### src/rtl/led_pattern_gen.sv
// ---------------------------------------------------------------------------
// led_pattern_gen
// Run-time programmable running-light generator for LED_NUM active-low LEDs.
// Four patterns: rotate left, rotate right, bounce and fill bar. Step period
// and pause are programmable. Step and wrap strobes let a buzzer or segment
// display follow the pattern.
//
// Ports
//   sys_clk    : system clock, rising edge
//   sys_rst_n  : asynchronous active-low reset
//   mode       : 00 rotate left, 01 rotate right, 10 bounce, 11 fill
//   run_en     : 1 = advance, 0 = freeze counter and pattern
//   period     : clocks per step (0 behaves as 1)
//   led_out    : registered LED drive, active-low (0 = lit)
//   step_tick  : registered one-cycle pulse on every pattern step
//   wrap       : registered one-cycle pulse when the pattern returns to start
// ---------------------------------------------------------------------------
module led_pattern_gen #(
    parameter int unsigned LED_NUM   = 4,
    parameter int unsigned CNT_WIDTH = 25
) (
    input  logic                 sys_clk,
    input  logic                 sys_rst_n,
    input  logic [1:0]           mode,
    input  logic                 run_en,
    input  logic [CNT_WIDTH-1:0] period,
    output logic [LED_NUM-1:0]   led_out,
    output logic                 step_tick,
    output logic                 wrap
);

    localparam int unsigned POS_W  = $clog2(LED_NUM + 1);
    localparam int unsigned FILL_W = LED_NUM + 1;

    localparam logic [POS_W-1:0]   POS_LAST    = POS_W'(LED_NUM - 1);
    localparam logic [POS_W-1:0]   POS_FULL    = POS_W'(LED_NUM);
    localparam logic [LED_NUM-1:0] LED_START_N = ~LED_NUM'(1);

    typedef enum logic [1:0] {
        MODE_ROL    = 2'b00,
        MODE_ROR    = 2'b01,
        MODE_BOUNCE = 2'b10,
        MODE_FILL   = 2'b11
    } mode_t;

    typedef enum logic {
        DIR_UP   = 1'b0,
        DIR_DOWN = 1'b1
    } dir_t;

    // Registered state
    logic [CNT_WIDTH-1:0] cnt_q;
    logic [POS_W-1:0]     pos_q;
    dir_t                 dir_q;
    mode_t                mode_q;

    // Next-state values
    logic [CNT_WIDTH-1:0] cnt_d;
    logic [POS_W-1:0]     pos_d;
    dir_t                 dir_d;
    mode_t                mode_d;
    logic [LED_NUM-1:0]   led_d;
    logic                 tick_d;
    logic                 wrap_d;

    // Decoded conditions
    mode_t                mode_in;
    logic [CNT_WIDTH-1:0] period_eff;
    logic                 step_due;
    logic                 mode_chg;
    logic                 pos_bad;

    // Lit-LED pattern for a given mode and position. In fill mode pos counts
    // steps from the start state, so the lit count is pos+1, folding to 0
    // at pos = LED_NUM (all off). This keeps pos = 0 as the common start
    // state showing bit0 lit in every mode.
    function automatic logic [LED_NUM-1:0] lit_pattern(
        input mode_t            m,
        input logic [POS_W-1:0] p
    );
        logic [FILL_W-1:0] fill;
        logic [POS_W-1:0]  k;
        lit_pattern = LED_NUM'(1) << p;
        fill        = '0;
        k           = '0;
        if (m == MODE_FILL) begin
            k           = (p == POS_FULL) ? '0 : p + POS_W'(1);
            fill        = (FILL_W'(1) << k) - FILL_W'(1);
            lit_pattern = fill[LED_NUM-1:0];
        end
    endfunction

    // Step timing, mode-change and illegal-position detection.
    // The >= compare lets a mid-count period decrease step on the next edge.
    always_comb begin
        mode_in    = mode_t'(mode);
        period_eff = (period == '0) ? CNT_WIDTH'(1) : period;
        step_due   = run_en && (cnt_q >= (period_eff - CNT_WIDTH'(1)));
        mode_chg   = (mode_in != mode_q);
        pos_bad    = (mode_q == MODE_FILL) ? (pos_q > POS_FULL)
                                           : (pos_q > POS_LAST);
    end

    // Next-state and output logic
    always_comb begin
        cnt_d  = cnt_q;
        pos_d  = pos_q;
        dir_d  = dir_q;
        mode_d = mode_q;
        tick_d = 1'b0;
        wrap_d = 1'b0;

        if (mode_chg) begin
            // Restart silently in the new mode, even while paused
            cnt_d  = '0;
            pos_d  = '0;
            dir_d  = DIR_UP;
            mode_d = mode_in;
        end else if (pos_bad) begin
            cnt_d = '0;
            pos_d = '0;
            dir_d = DIR_UP;
        end else if (step_due) begin
            cnt_d  = '0;
            tick_d = 1'b1;
            case (mode_q)
                MODE_ROL: begin
                    if (pos_q == POS_LAST) begin
                        pos_d  = '0;
                        wrap_d = 1'b1;
                    end else begin
                        pos_d = pos_q + POS_W'(1);
                    end
                end
                MODE_ROR: begin
                    pos_d  = (pos_q == '0) ? POS_LAST : pos_q - POS_W'(1);
                    wrap_d = (pos_q == POS_W'(1));
                end
                MODE_BOUNCE: begin
                    // Endpoints shown once per pass: turn on arrival
                    if (dir_q == DIR_UP) begin
                        pos_d = pos_q + POS_W'(1);
                        if (pos_d == POS_LAST) begin
                            dir_d = DIR_DOWN;
                        end
                    end else begin
                        pos_d = pos_q - POS_W'(1);
                        if (pos_d == '0) begin
                            dir_d  = DIR_UP;
                            wrap_d = 1'b1;
                        end
                    end
                end
                MODE_FILL: begin
                    if (pos_q == POS_FULL) begin
                        pos_d  = '0;
                        wrap_d = 1'b1;
                    end else begin
                        pos_d = pos_q + POS_W'(1);
                    end
                end
                default: begin
                    pos_d = '0;
                end
            endcase
        end else if (run_en) begin
            cnt_d = cnt_q + CNT_WIDTH'(1);
        end

        // Display follows the next state so led_out updates with the strobes
        led_d = ~lit_pattern(mode_d, pos_d);
    end

    // State and output registers
    always_ff @(posedge sys_clk or negedge sys_rst_n) begin
        if (!sys_rst_n) begin
            cnt_q     <= '0;
            pos_q     <= '0;
            dir_q     <= DIR_UP;
            mode_q    <= MODE_ROL;
            led_out   <= LED_START_N;
            step_tick <= 1'b0;
            wrap      <= 1'b0;
        end else begin
            cnt_q     <= cnt_d;
            pos_q     <= pos_d;
            dir_q     <= dir_d;
            mode_q    <= mode_d;
            led_out   <= led_d;
            step_tick <= tick_d;
            wrap      <= wrap_d;
        end
    end

endmodule

### config.mk
export PLATFORM = ihp-sg13g2
export DESIGN_NAME = led_pattern_gen
export DESIGN_NICKNAME = d
export VERILOG_FILES = /design/src/rtl/led_pattern_gen.sv
export SDC_FILE = /design/constraint.sdc
export NUM_CORES = 1
export LEC_CHECK = 0
export ABC_AREA = 1
export BUFFER_PORTS_ARGS = -buffer_cell sg13g2_buf_2
export CORE_ASPECT_RATIO = 2
export CORE_MARGIN = 22
export CORE_UTILIZATION = 50
export CTS_BUF_LIST = sg13g2_buf_8
export DETAILED_ROUTE_END_ITERATION = 16
export GPL_TIMING_DRIVEN = 0
export PLACE_DENSITY = 0.71
export SLEW_MARGIN = 40
export SYNTH_ARGS = -nofsm -noshare
export SYNTH_HDL_FRONTEND = slang
export SYNTH_SLANG_ARGS = --single-unit
export TNS_END_PERCENT = 5
### constraint.sdc
create_clock -name sys_clk -period 2.7 [get_ports sys_clk]
set_input_delay 0.54 -clock sys_clk [delete_from_list [all_inputs] [get_ports sys_clk]]
set_output_delay 0.54 -clock sys_clk [all_outputs]
set_load 0.05 [all_outputs]
==> impl_metrics.py, run 1 <==
metrics = {
    "outcome": {
        "status": "complete, no violations",
    },
    "yosys": {
        "synth.avg_cell_area_um2": 11.6,
        "synthTopCellsByArea": "dfrbpq_1 36%, nor2_1 12%, nand2_1 11%",
        "seq_area_frac_synth_pct": 35.9,
        "syn_area_mm2": 0.00505,
        "netlist_instances": 434,
        "yosysTopAreaCell": "dfrbpq_1",
        "ys_types": 27,
        "yosysWarningCount": 1,
        "synth_nets": 464,
        "synth_top_area_share_pct": 35.9,
        "ys_ff_latch": 37,
    },
    "final_layout": {
        "drive_gt1_share_pct": 20.1,
        "fin_nets": 546,
        "multi_input_area_mm2": 0.00295,
        "num_antenna_cells": 0,
        "fill_cells": 596,
        "register_area_mm2": 0.00181,
        "fin_util_pct": 62.0,
        "area_growth_pct": 21.2,
        "fin_area_mm2": 0.00612,
    },
    "timing": {
        "finalMaxSlewViolations": 0,
        "fanout_violations": 0,
        "min_period_over_period_pct": 94.4,
        "fin_setup_tns_ns": 0,
        "max_freq_mhz": 393,
        "rsz0062_at_grt": "yes",
        "relSlewSlack_pct": 89.6,
        "hold_ws_ns": 0.308,
        "fin_crit_ns": 2.55,
        "finClkSkew_ns": 0.00410,
        "setup_violations": 0,
        "finalHoldViolations": 0,
        "tightest_slew_ns": 0.261,
    },
    "route": {
        "vias_per_cell": 5.64,
        "vias": 2918,
        "drtIter0Drc": 127,
        "drc": 0,
        "first_pass_iters": 4,
        "routed_wl_um": 10800,
        "ant_nets": 0,
        "wl_per_cell_um": 20.8,
    },
    "clock_network": {
        "htreeDepth": 3,
        "cts_sinks": 37,
        "clock_latency_ns": 0.17,
        "root_buffer": "buf_8",
        "cts.clk_slew.worst_paths_ns": 0.03,
        "ctsHoldBuffers": 0,
        "cts_buffer_depth": 2,
        "cts_buffers": 9,
        "cts_tree": "built",
    },
    "grt": {
        "grt.total_usage_pct": 7.29,
        "first_global_vias": 2728,
        "grt_overflow_total": 0,
        "grt_max_degree": 9,
        "grt_pass1_wl_um": 16500,
        "antenna_found_initial": 0,
    },
    "floorplan": {
        "fp.dieH_um": 186,
        "fp-row-count": 37,
        "initial_core_util_pct": 51.2,
        "dieArea_mm2": 0.0214,
        "core_area_mm2": 0.00987,
        "dieWidth_um": 115,
        "tap_cells": 0,
        "ios": 36,
    },
    "worst_setup_path": {
        "crit_start": "period[2]",
        "reg2reg_depth": 26,
        "cp-end-kind": "register",
        "cp.required_ns": 2.75,
        "r2r-start": "cnt_q[1]$_DFFE_PN0P_",
        "start_kind": "input port",
        "arrival_ns": 2.60,
        "crit_fanout": 7,
        "path_class": "input port to register",
    },
    "min_path": {
        "hp-start": "cnt_q[23]$_DFFE_PN0P_",
        "whs_path_depth": 2,
        "min_path_type": "register to register",
    },
    "placement": {
        "detailed_place_hpwl_um": 8550,
        "gp_congestion": 0.517,
        "io_buffers": 35,
        "dpl_cell_area_mm2": 0.00545,
    },
    "power_and_ir_drop": {
        "total_power_uw": 1290,
        "power_density_mw_per_mm2": 211,
        "leakage_uw": 0.252,
        "vdd_drop_max_mv": 2.57,
    },
    "job": {
        "cap_violations": 0,
    },
}
==> cell usage after synthesis <==
library cell	n
nand2b_1	4
nand3_1	34
or2_2	1
nor2b_1	12
and3_1	1
nor3_1	26
dfrbpq_1	37
xnor2_1	10
o21ai_1	16
inv_2	1
a22oi_1	6
nand2_2	8
xor2_1	4
nor2b_2	2
buf_1	1
nand4_1	10
nor2_1	83
nor3_2	2
a21oi_1	16
nor4_1	1
nor2_2	6
a21o_1	1
and2_1	2
buf_2	4
nand2_1	78
inv_1	66
nand3b_1	2
==> stage by stage <==
step	std cells	worst slack (ns)
5_1_grt	517	-0.0573
3_5_place_dp	480	-0.531
4_1_cts	494	0.00737
2_1_floorplan	434	0.176
6_report	517	0.152
3_3_place_gp	469	-0.438
==> flip-flops by register name (all words and copies together) (netlist names) <==
| register | count |
|---|---|
| cnt_q | 25 |
| pos_q | 3 |
| mode_q | 2 |
| dir_q | 1 |
| wrap | 1 |
| led_out | 4 |
| step_tick | 1 |
==> logic make-up after synthesis <==
family / share of synthesized area, %
flip-flops: 35.9
XOR/XNOR: 4.02
buffers and inverters: 8.12
AND/OR/NAND/NOR: 44.7
AO/OA/AOI/OAI: 7.29
==> final timing paths <==
path | endpoint | slack (ns)
max | led_out[0]$_DFF_PN0_ | 0.15
min | cnt_q[23]$_DFFE_PN0P_ | 0.31
max reg2reg | cnt_q[23]$_DFFE_PN0P_ | 0.30
min reg2reg | cnt_q[23]$_DFFE_PN0P_ | 0.31
max in group asynchronous | cnt_q[13]$_DFFE_PN0P_ | 1.45
min in group asynchronous | cnt_q[9]$_DFFE_PN0P_ | 0.68
==> repair_timing <==
item,CTS,global route
endpoints found under the setup margin,27,27
pin swaps,1,21
resized for setup,5,39
setup buffers,2,23
gates cloned,0,0
==> layout by cell type, fill, tap and decap left out, drive strengths merged, types with 10 or more instances in the layout <==
cell    netlist  routed
o21ai        16      16
inv          67      70
nor2         89      89
nand4        10      10
nor3         28      28
nand3        34      34
nand2        86      86
buf           5      85
nor2b        14      14
dfrbpq       37      37
xnor2        10      10
a21oi        16      16
==> critical path: stages <==
cell and delay (ns):
buf_2 0.07, nor2_2 0.08, nand2_2 0.06, inv_1 0.05, nand4_1 0.17, nor3_2 0.16
buf_8 0.12, nand2_2 0.06, inv_2 0.04, nand3b_1 0.12, o21ai_1 0.12, nand2_1 0.09
a22oi_1 0.13, nand2_1 0.08, nor3_2 0.08, nand2_1 0.07, nand2_2 0.06, nand2_2 0.10
buf_8 0.10, nand3_1 0.05, nand2_2 0.09, nor2_2 0.09, a21oi_2 0.06
==> layout make-up <==
| class | instances | area share [%] |
|---|---|---|
| multi-input combinational | 325 | 48.2 |
| sequential | 37 | 29.6 |
| timing repair buffer | 71 | 11.8 |
| inverter | 67 | 5.99 |
| clock buffer | 9 | 3.47 |
| buffer | 5 | 0.711 |
| clock inverter | 3 | 0.267 |
==> where the power goes <==
part	switching, µW	internal, µW
combinational	75.5	53.2
sequential	5.44	754
clock	155	248
total	236	1060
==> routing by layer <==
layer,part of all wire [%],GRT usage [%],wire length (µm),vias up
Metal3,35,9.03,3780,103
Metal2,58,21.3,6260,1238
Metal1,-,-,-,1575
Metal4,6.7,0.317,718,2
Metal5,0.046,0,5,-
No activity file was read; power rests on OpenSTA's default activity.
==> run 2, diff against run 1 <==
==> constraint.sdc (replaced) <==
create_clock -name sys_clk -period 3.2 [get_ports sys_clk]
set_input_delay 0.64 -clock sys_clk [delete_from_list [all_inputs] [get_ports sys_clk]]
set_output_delay 0.64 -clock sys_clk [all_outputs]
set_load 0.05 [all_outputs]
==> run 2 against run 1 <==
Against the previous run: non-clock buffer count decreased by 22; global-route usage about the same; routed wire length decreased by 4.0%; via count decreased by 4.7%; clock skew about the same; register-to-register slack improved by 0.25 ns.
==> impl_metrics.py, run 2 (same netlist as run 1, synthesis figures left out) <==
metrics = {
    "route": {
        "first_pass_iters": 4,
        "routed_wl_um": 10300,
        "vias": 2780,
        "drc": 0,
        "ant_nets": 0,
        "drtIter0Drc": 108,
        "vias_per_cell": 5.62,
        "wl_per_cell_um": 20.9,
    },
    "clock_network": {
        "cts_tree": "built",
        "cts_buffer_depth": 2,
        "cts.clk_slew.worst_paths_ns": 0.03,
        "clock_latency_ns": 0.18,
        "ctsHoldBuffers": 0,
        "root_buffer": "buf_8",
        "cts_buffers": 9,
        "cts_sinks": 37,
        "htreeDepth": 3,
    },
    "min_path": {
        "whs_path_depth": 2,
        "holdPathEnd": "cnt_q[4]$_DFFE_PN0P_",
        "min_path_type": "register to register",
        "hp-start": "cnt_q[4]$_DFFE_PN0P_",
    },
    "worst_setup_path": {
        "reg2reg_depth": 26,
        "cp.required_ns": 3.25,
        "arrival_ns": 2.99,
        "start_kind": "input port",
        "r2r_end": "cnt_q[23]$_DFFE_PN0P_",
        "cp-end-kind": "register",
        "crit_fanout": 8,
        "r2r-start": "cnt_q[1]$_DFFE_PN0P_",
        "path_class": "input port to register",
        "reg2reg_setup_slack_ns": 0.55,
    },
    "grt": {
        "grt_max_degree": 9,
        "grt.total_usage_pct": 7.28,
        "grt_pass1_wl_um": 16500,
        "grt_overflow_total": 0,
        "first_global_vias": 2720,
        "antenna_found_initial": 0,
    },
    "floorplan": {
        "ios": 36,
        "core_area_mm2": 0.00987,
        "initial_core_util_pct": 51.2,
        "dieWidth_um": 115,
        "fp.dieH_um": 186,
        "dieArea_mm2": 0.0214,
        "fp-row-count": 37,
        "tap_cells": 0,
    },
    "final_layout": {
        "drive_gt1_share_pct": 14.3,
        "fin_util_pct": 57.8,
        "fin_nets": 524,
        "largest_register_ff_count": 25,
        "mostFrequentLayoutCell": "nor2_1",
        "num_antenna_cells": 0,
        "top_register": "cnt_q",
        "area_growth_pct": 13.0,
        "final_cell_mix": "83 x nor2_1, 78 x nand2_1, 69 x inv_1, 41 x buf_2, 37 x dfrbpq_1",
        "reg_top3": "cnt_q (25), led_out (4), pos_q (3)",
    },
    "placement": {
        "io_buffers": 35,
        "gp_congestion": 0.517,
        "post-place-ws_ns": -0.131,
        "detailed_place_hpwl_um": 8550,
    },
    "timing": {
        "finalHoldViolations": 0,
        "finalMaxSlewViolations": 0,
        "relSlewSlack_pct": 89.5,
        "fin_setup_tns_ns": 0,
        "hold_ws_ns": 0.313,
        "setup_violations": 0,
        "fanout_violations": 0,
        "min_period_over_period_pct": 92.0,
        "layout_setup_ws_ns": 0.256,
        "fin_crit_ns": 2.94,
        "tightest_slew_ns": 0.262,
        "max_freq_mhz": 340,
        "finClkSkew_ns": 0.00443,
    },
    "power_and_ir_drop": {
        "leakage_uw": 0.269,
        "power_density_mw_per_mm2": 189,
        "vdd_drop_max_mv": 2.35,
        "total_power_uw": 1080,
    },
    "outcome": {
        "status": "complete, no violations",
    },
    "job": {
        "cap_violations": 0,
    },
}
## run 2: cell count changes in the layout (fill, tap and decap cells not counted), sizes merged
cell  delta
buf     -22
## run 2: layout make-up
class / instances / area (µm²)
Multi-Input combinational cell: 325 / 2830
Fill cell: 631 / 4160
Timing Repair Buffer: 49 / 423
Clock inverter: 3 / 16.3
Sequential cell: 37 / 1810
Inverter: 67 / 367
Buffer: 5 / 43.5
Clock buffer: 9 / 212
## run 2: what timing repair did
action | in CTS | in global routing
setup buffers | 0 | 3
resized for setup | 0 | 2
endpoints found under the setup margin | 0 | 24
hold endpoints to repair | 0 | 0
## run 2: how the worst max path moves through the flow
stage                     cells past startpoint       start  slack [ns]                    to
final                                        22  period[15]        0.26  cnt_q[6]$_DFFE_PN0P_
after global routing                         22   period[6]      -0.001  cnt_q[6]$_DFFE_PN0P_
after CTS                                    22   period[6]        0.06  cnt_q[6]$_DFFE_PN0P_
after detailed placement                     22   period[6]       -0.13  cnt_q[6]$_DFFE_PN0P_
after global placement                       24  period[15]       -0.04  led_out[2]$_DFF_PN1_
after floorplan                              20   period[4]        0.58  led_out[0]$_DFF_PN0_
## run 2: critical path, cell delays in order
cell and delay (ns):
buf_2 0.07, nor2_1 0.06, nand2_1 0.05, nor2_1 0.04, nand3_1 0.07, nand4_1 0.17
nor3_2 0.12, buf_2 0.16, nand2_2 0.10, inv_2 0.05, nand3b_1 0.18, o21ai_1 0.13
nand2_1 0.09, a22oi_1 0.11, nor2b_1 0.14, o21ai_1 0.09, nand2_2 0.07, nand2_2 0.13
nand2_2 0.11, buf_2 0.12, buf_1 0.20, nor3_1 0.08
## run 2: where the power goes
group	total [µW]	internal, µW	switching (µW)
clock network	341	209	132
registers	641	637	4.68
logic	97.0	36.0	60.9
## run 2: metrics by stage
step                instance area [µm²]  cells
floorplan                          5050    434
CTS                                5680    492
global placement                   5370    469
global route                       5710    495
detailed placement                 5450    480
finish                             5710    495
## run 2: layer usage
metal / global-route usage, % / up-vias / share of wire, % / routed length (µm)
Metal3: 9.03 / 85 / 36 / 3700
Metal4: 0.317 / 0 / 5.2 / 542
Metal2: 21.2 / 1166 / 59 / 6090
Metal1: - / 1529 / - / -
Metal5: 0 / - / 0 / 0
==> run 3, diff against run 2 <==
--- a/config.mk
+++ b/config.mk
@@ -9,11 +9,10 @@
 export BUFFER_PORTS_ARGS = -buffer_cell sg13g2_buf_2
 export CORE_ASPECT_RATIO = 2
 export CORE_MARGIN = 22
-export CORE_UTILIZATION = 50
+export CORE_UTILIZATION = 40
 export CTS_BUF_LIST = sg13g2_buf_8
 export DETAILED_ROUTE_END_ITERATION = 16
 export GPL_TIMING_DRIVEN = 0
-export PLACE_DENSITY = 0.71
 export SLEW_MARGIN = 40
 export SYNTH_ARGS = -nofsm -noshare
 export SYNTH_HDL_FRONTEND = slang
==> run 3 against run 2 <==
Against the previous run: sequential share of layout area fell by 0.091 points; fmax increased by 1.2%; highest routed layer unchanged; combinational power decreased by 2.2%; first-iteration DRC count up 5.6%; critical path depth down 1; clock power fell by 2%; largest cell class unchanged; critical path type unchanged; clock-buffer cell count unchanged; sequential power about the same; register-to-register slack gained 0.13 ns.
==> impl_metrics.py, run 3 (same netlist as run 1, synthesis figures left out) <==
metrics = {
    "timing": {
        "setup_violations": 0,
        "hold_ws_ns": 0.309,
        "fin_crit_ns": 2.91,
        "min_period_over_period_pct": 90.9,
        "finClkSkew_ns": 0.00256,
        "fanout_violations": 0,
        "layout_setup_ws_ns": 0.290,
        "tightest_slew_ns": 0.246,
        "max_freq_mhz": 344,
        "relSlewSlack_pct": 90.2,
        "finalHoldViolations": 0,
        "finalMaxSlewViolations": 0,
    },
    "final_layout": {
        "reg_top3": "cnt_q (25), led_out (4), pos_q (3)",
        "largest_register_ff_count": 25,
        "mostFrequentLayoutCell": "nor2_1",
        "num_antenna_cells": 0,
        "fin_cells": 497,
        "fin_area_mm2": 0.00572,
        "fin_nets": 526,
        "top_register": "cnt_q",
        "area_growth_pct": 13.4,
        "final_cell_mix": "83 x nor2_1, 78 x nand2_1, 69 x inv_1, 42 x buf_2, 37 x dfrbpq_1",
        "drive_gt1_share_pct": 14.5,
    },
    "grt": {
        "grt_overflow_total": 0,
        "grt_max_degree": 9,
        "first_global_vias": 2672,
        "grt_pass1_wl_um": 15900,
        "antenna_found_initial": 0,
        "grt.total_usage_pct": 5.74,
    },
    "floorplan": {
        "tap_cells": 0,
        "dieWidth_um": 123,
        "fp-row-count": 41,
        "initial_core_util_pct": 41.1,
        "core_area_mm2": 0.0123,
        "dieArea_mm2": 0.0250,
        "ios": 36,
        "fp.dieH_um": 203,
    },
    "clock_network": {
        "htreeDepth": 3,
        "ctsHoldBuffers": 0,
        "cts_buffers": 9,
        "cts_sinks": 37,
        "cts.clk_slew.worst_paths_ns": 0.03,
        "clock_latency_ns": 0.17,
        "root_buffer": "buf_8",
        "cts_tree": "built",
        "cts_buffer_depth": 2,
    },
    "worst_setup_path": {
        "cp_slowest_cell": "nand4_1",
        "start_kind": "input port",
        "cp-end-kind": "register",
        "cp_slowest_stage_delay_ns": 0.19,
        "worst-path-buf-inv": 7,
        "path_class": "input port to register",
        "arrival_ns": 2.94,
        "cp_cell_sequence": "buf_2, nor2_2, nand2_1, inv_1, nand4_1, nor3_2, buf_2, nand2_2, inv_2, nand3b_1, buf_2, xor2_1, a21oi_1, nor2b_1, o21ai_1, nand2_2, nand2_2, nand2_2, buf_2, buf_1, nor3_1",
        "crit_fanout": 8,
        "cp.required_ns": 3.23,
        "crit_family": "simple AND/OR/NAND/NOR gates",
    },
    "placement": {
        "gp_congestion": 0.536,
        "dp_cells": 480,
        "dpl_cell_area_mm2": 0.00545,
        "detailed_place_hpwl_um": 8660,
        "post-place-ws_ns": -0.207,
        "io_buffers": 35,
    },
    "route": {
        "wl_per_cell_um": 20.6,
        "routed_wl_um": 10300,
        "vias_per_cell": 5.76,
        "drc": 0,
        "vias": 2865,
        "ant_nets": 0,
        "first_pass_iters": 4,
        "drtIter0Drc": 114,
    },
    "power_and_ir_drop": {
        "leakage_uw": 0.421,
        "power_density_mw_per_mm2": 187,
        "vdd_drop_max_mv": 1.81,
    },
    "min_path": {
        "min_path_type": "register to register",
    },
    "outcome": {
        "status": "complete, no violations",
    },
    "job": {
        "cap_violations": 0,
    },
}
==> run 3: cell type report <==
class / count / area (µm²)
clock buffer: 9 / 212
sequential: 37 / 1810
fill: 802 / 6550
inverter: 67 / 367
multi-input combinational: 325 / 2830
buffer: 5 / 43.5
clock inverter: 3 / 16.3
timing repair buffer: 51 / 439
==> run 3: worst paths after layout <==
| check | from | to | slack (ns) | depth (start not counted) |
|---|---|---|---|---|
| max | period[2] | cnt_q[6]$_DFFE_PN0P_ | 0.29 | 21 |
| min | cnt_q[16]$_DFFE_PN0P_ | cnt_q[16]$_DFFE_PN0P_ | 0.31 | 2 |
| max reg2reg | cnt_q[1]$_DFFE_PN0P_ | cnt_q[23]$_DFFE_PN0P_ | 0.68 | 26 |
| min reg2reg | cnt_q[16]$_DFFE_PN0P_ | cnt_q[16]$_DFFE_PN0P_ | 0.31 | 2 |
| max in group asynchronous | sys_rst_n | dir_q$_DFFE_PN0P_ | 1.78 | 4 |
| min in group asynchronous | sys_rst_n | cnt_q[23]$_DFFE_PN0P_ | 0.83 | 2 |
==> run 3: metrics by stage <==
stage / setup TNS, ns / total power (µW) / utilization, %
6_report: 0 / 1070 / 46.6
5_1_grt: -0.00167 / 1110 / 46.6
2_1_floorplan: 0 / 699 / -
3_5_place_dp: -3.21 / 742 / 44.4
4_1_cts: 0 / 1080 / 46.4
3_3_place_gp: -2.95 / 736 / 43.7
==> run 3: worst min-delay path, cell delays in order (launching register included) <==
cell and delay (ns):
dfrbpq_1 0.17, nor2_1 0.06, nor3_1 0.04
==> run 3: what timing repair did <==
action,CTS,global route
gates resized for setup,0,2
setup endpoints to repair,12,19
pin swaps,1,1
setup buffers,2,3
==> run 3: report_power, final <==
part           switching [µW]  internal (µW)  total [µW]
sequential               4.94            637         642
clock                     126            209         335
combinational            58.9           36.0        94.9
==> run 3: layer usage <==
layer | wire length, µm | up-vias | global-route usage (%)
Metal1 | - | 1531 | -
Metal2 | 5850 | 1270 | 15.8
Metal3 | 3990 | 64 | 7.64
Metal4 | 417 | 0 | 0.674
Metal5 | 0 | - | 0
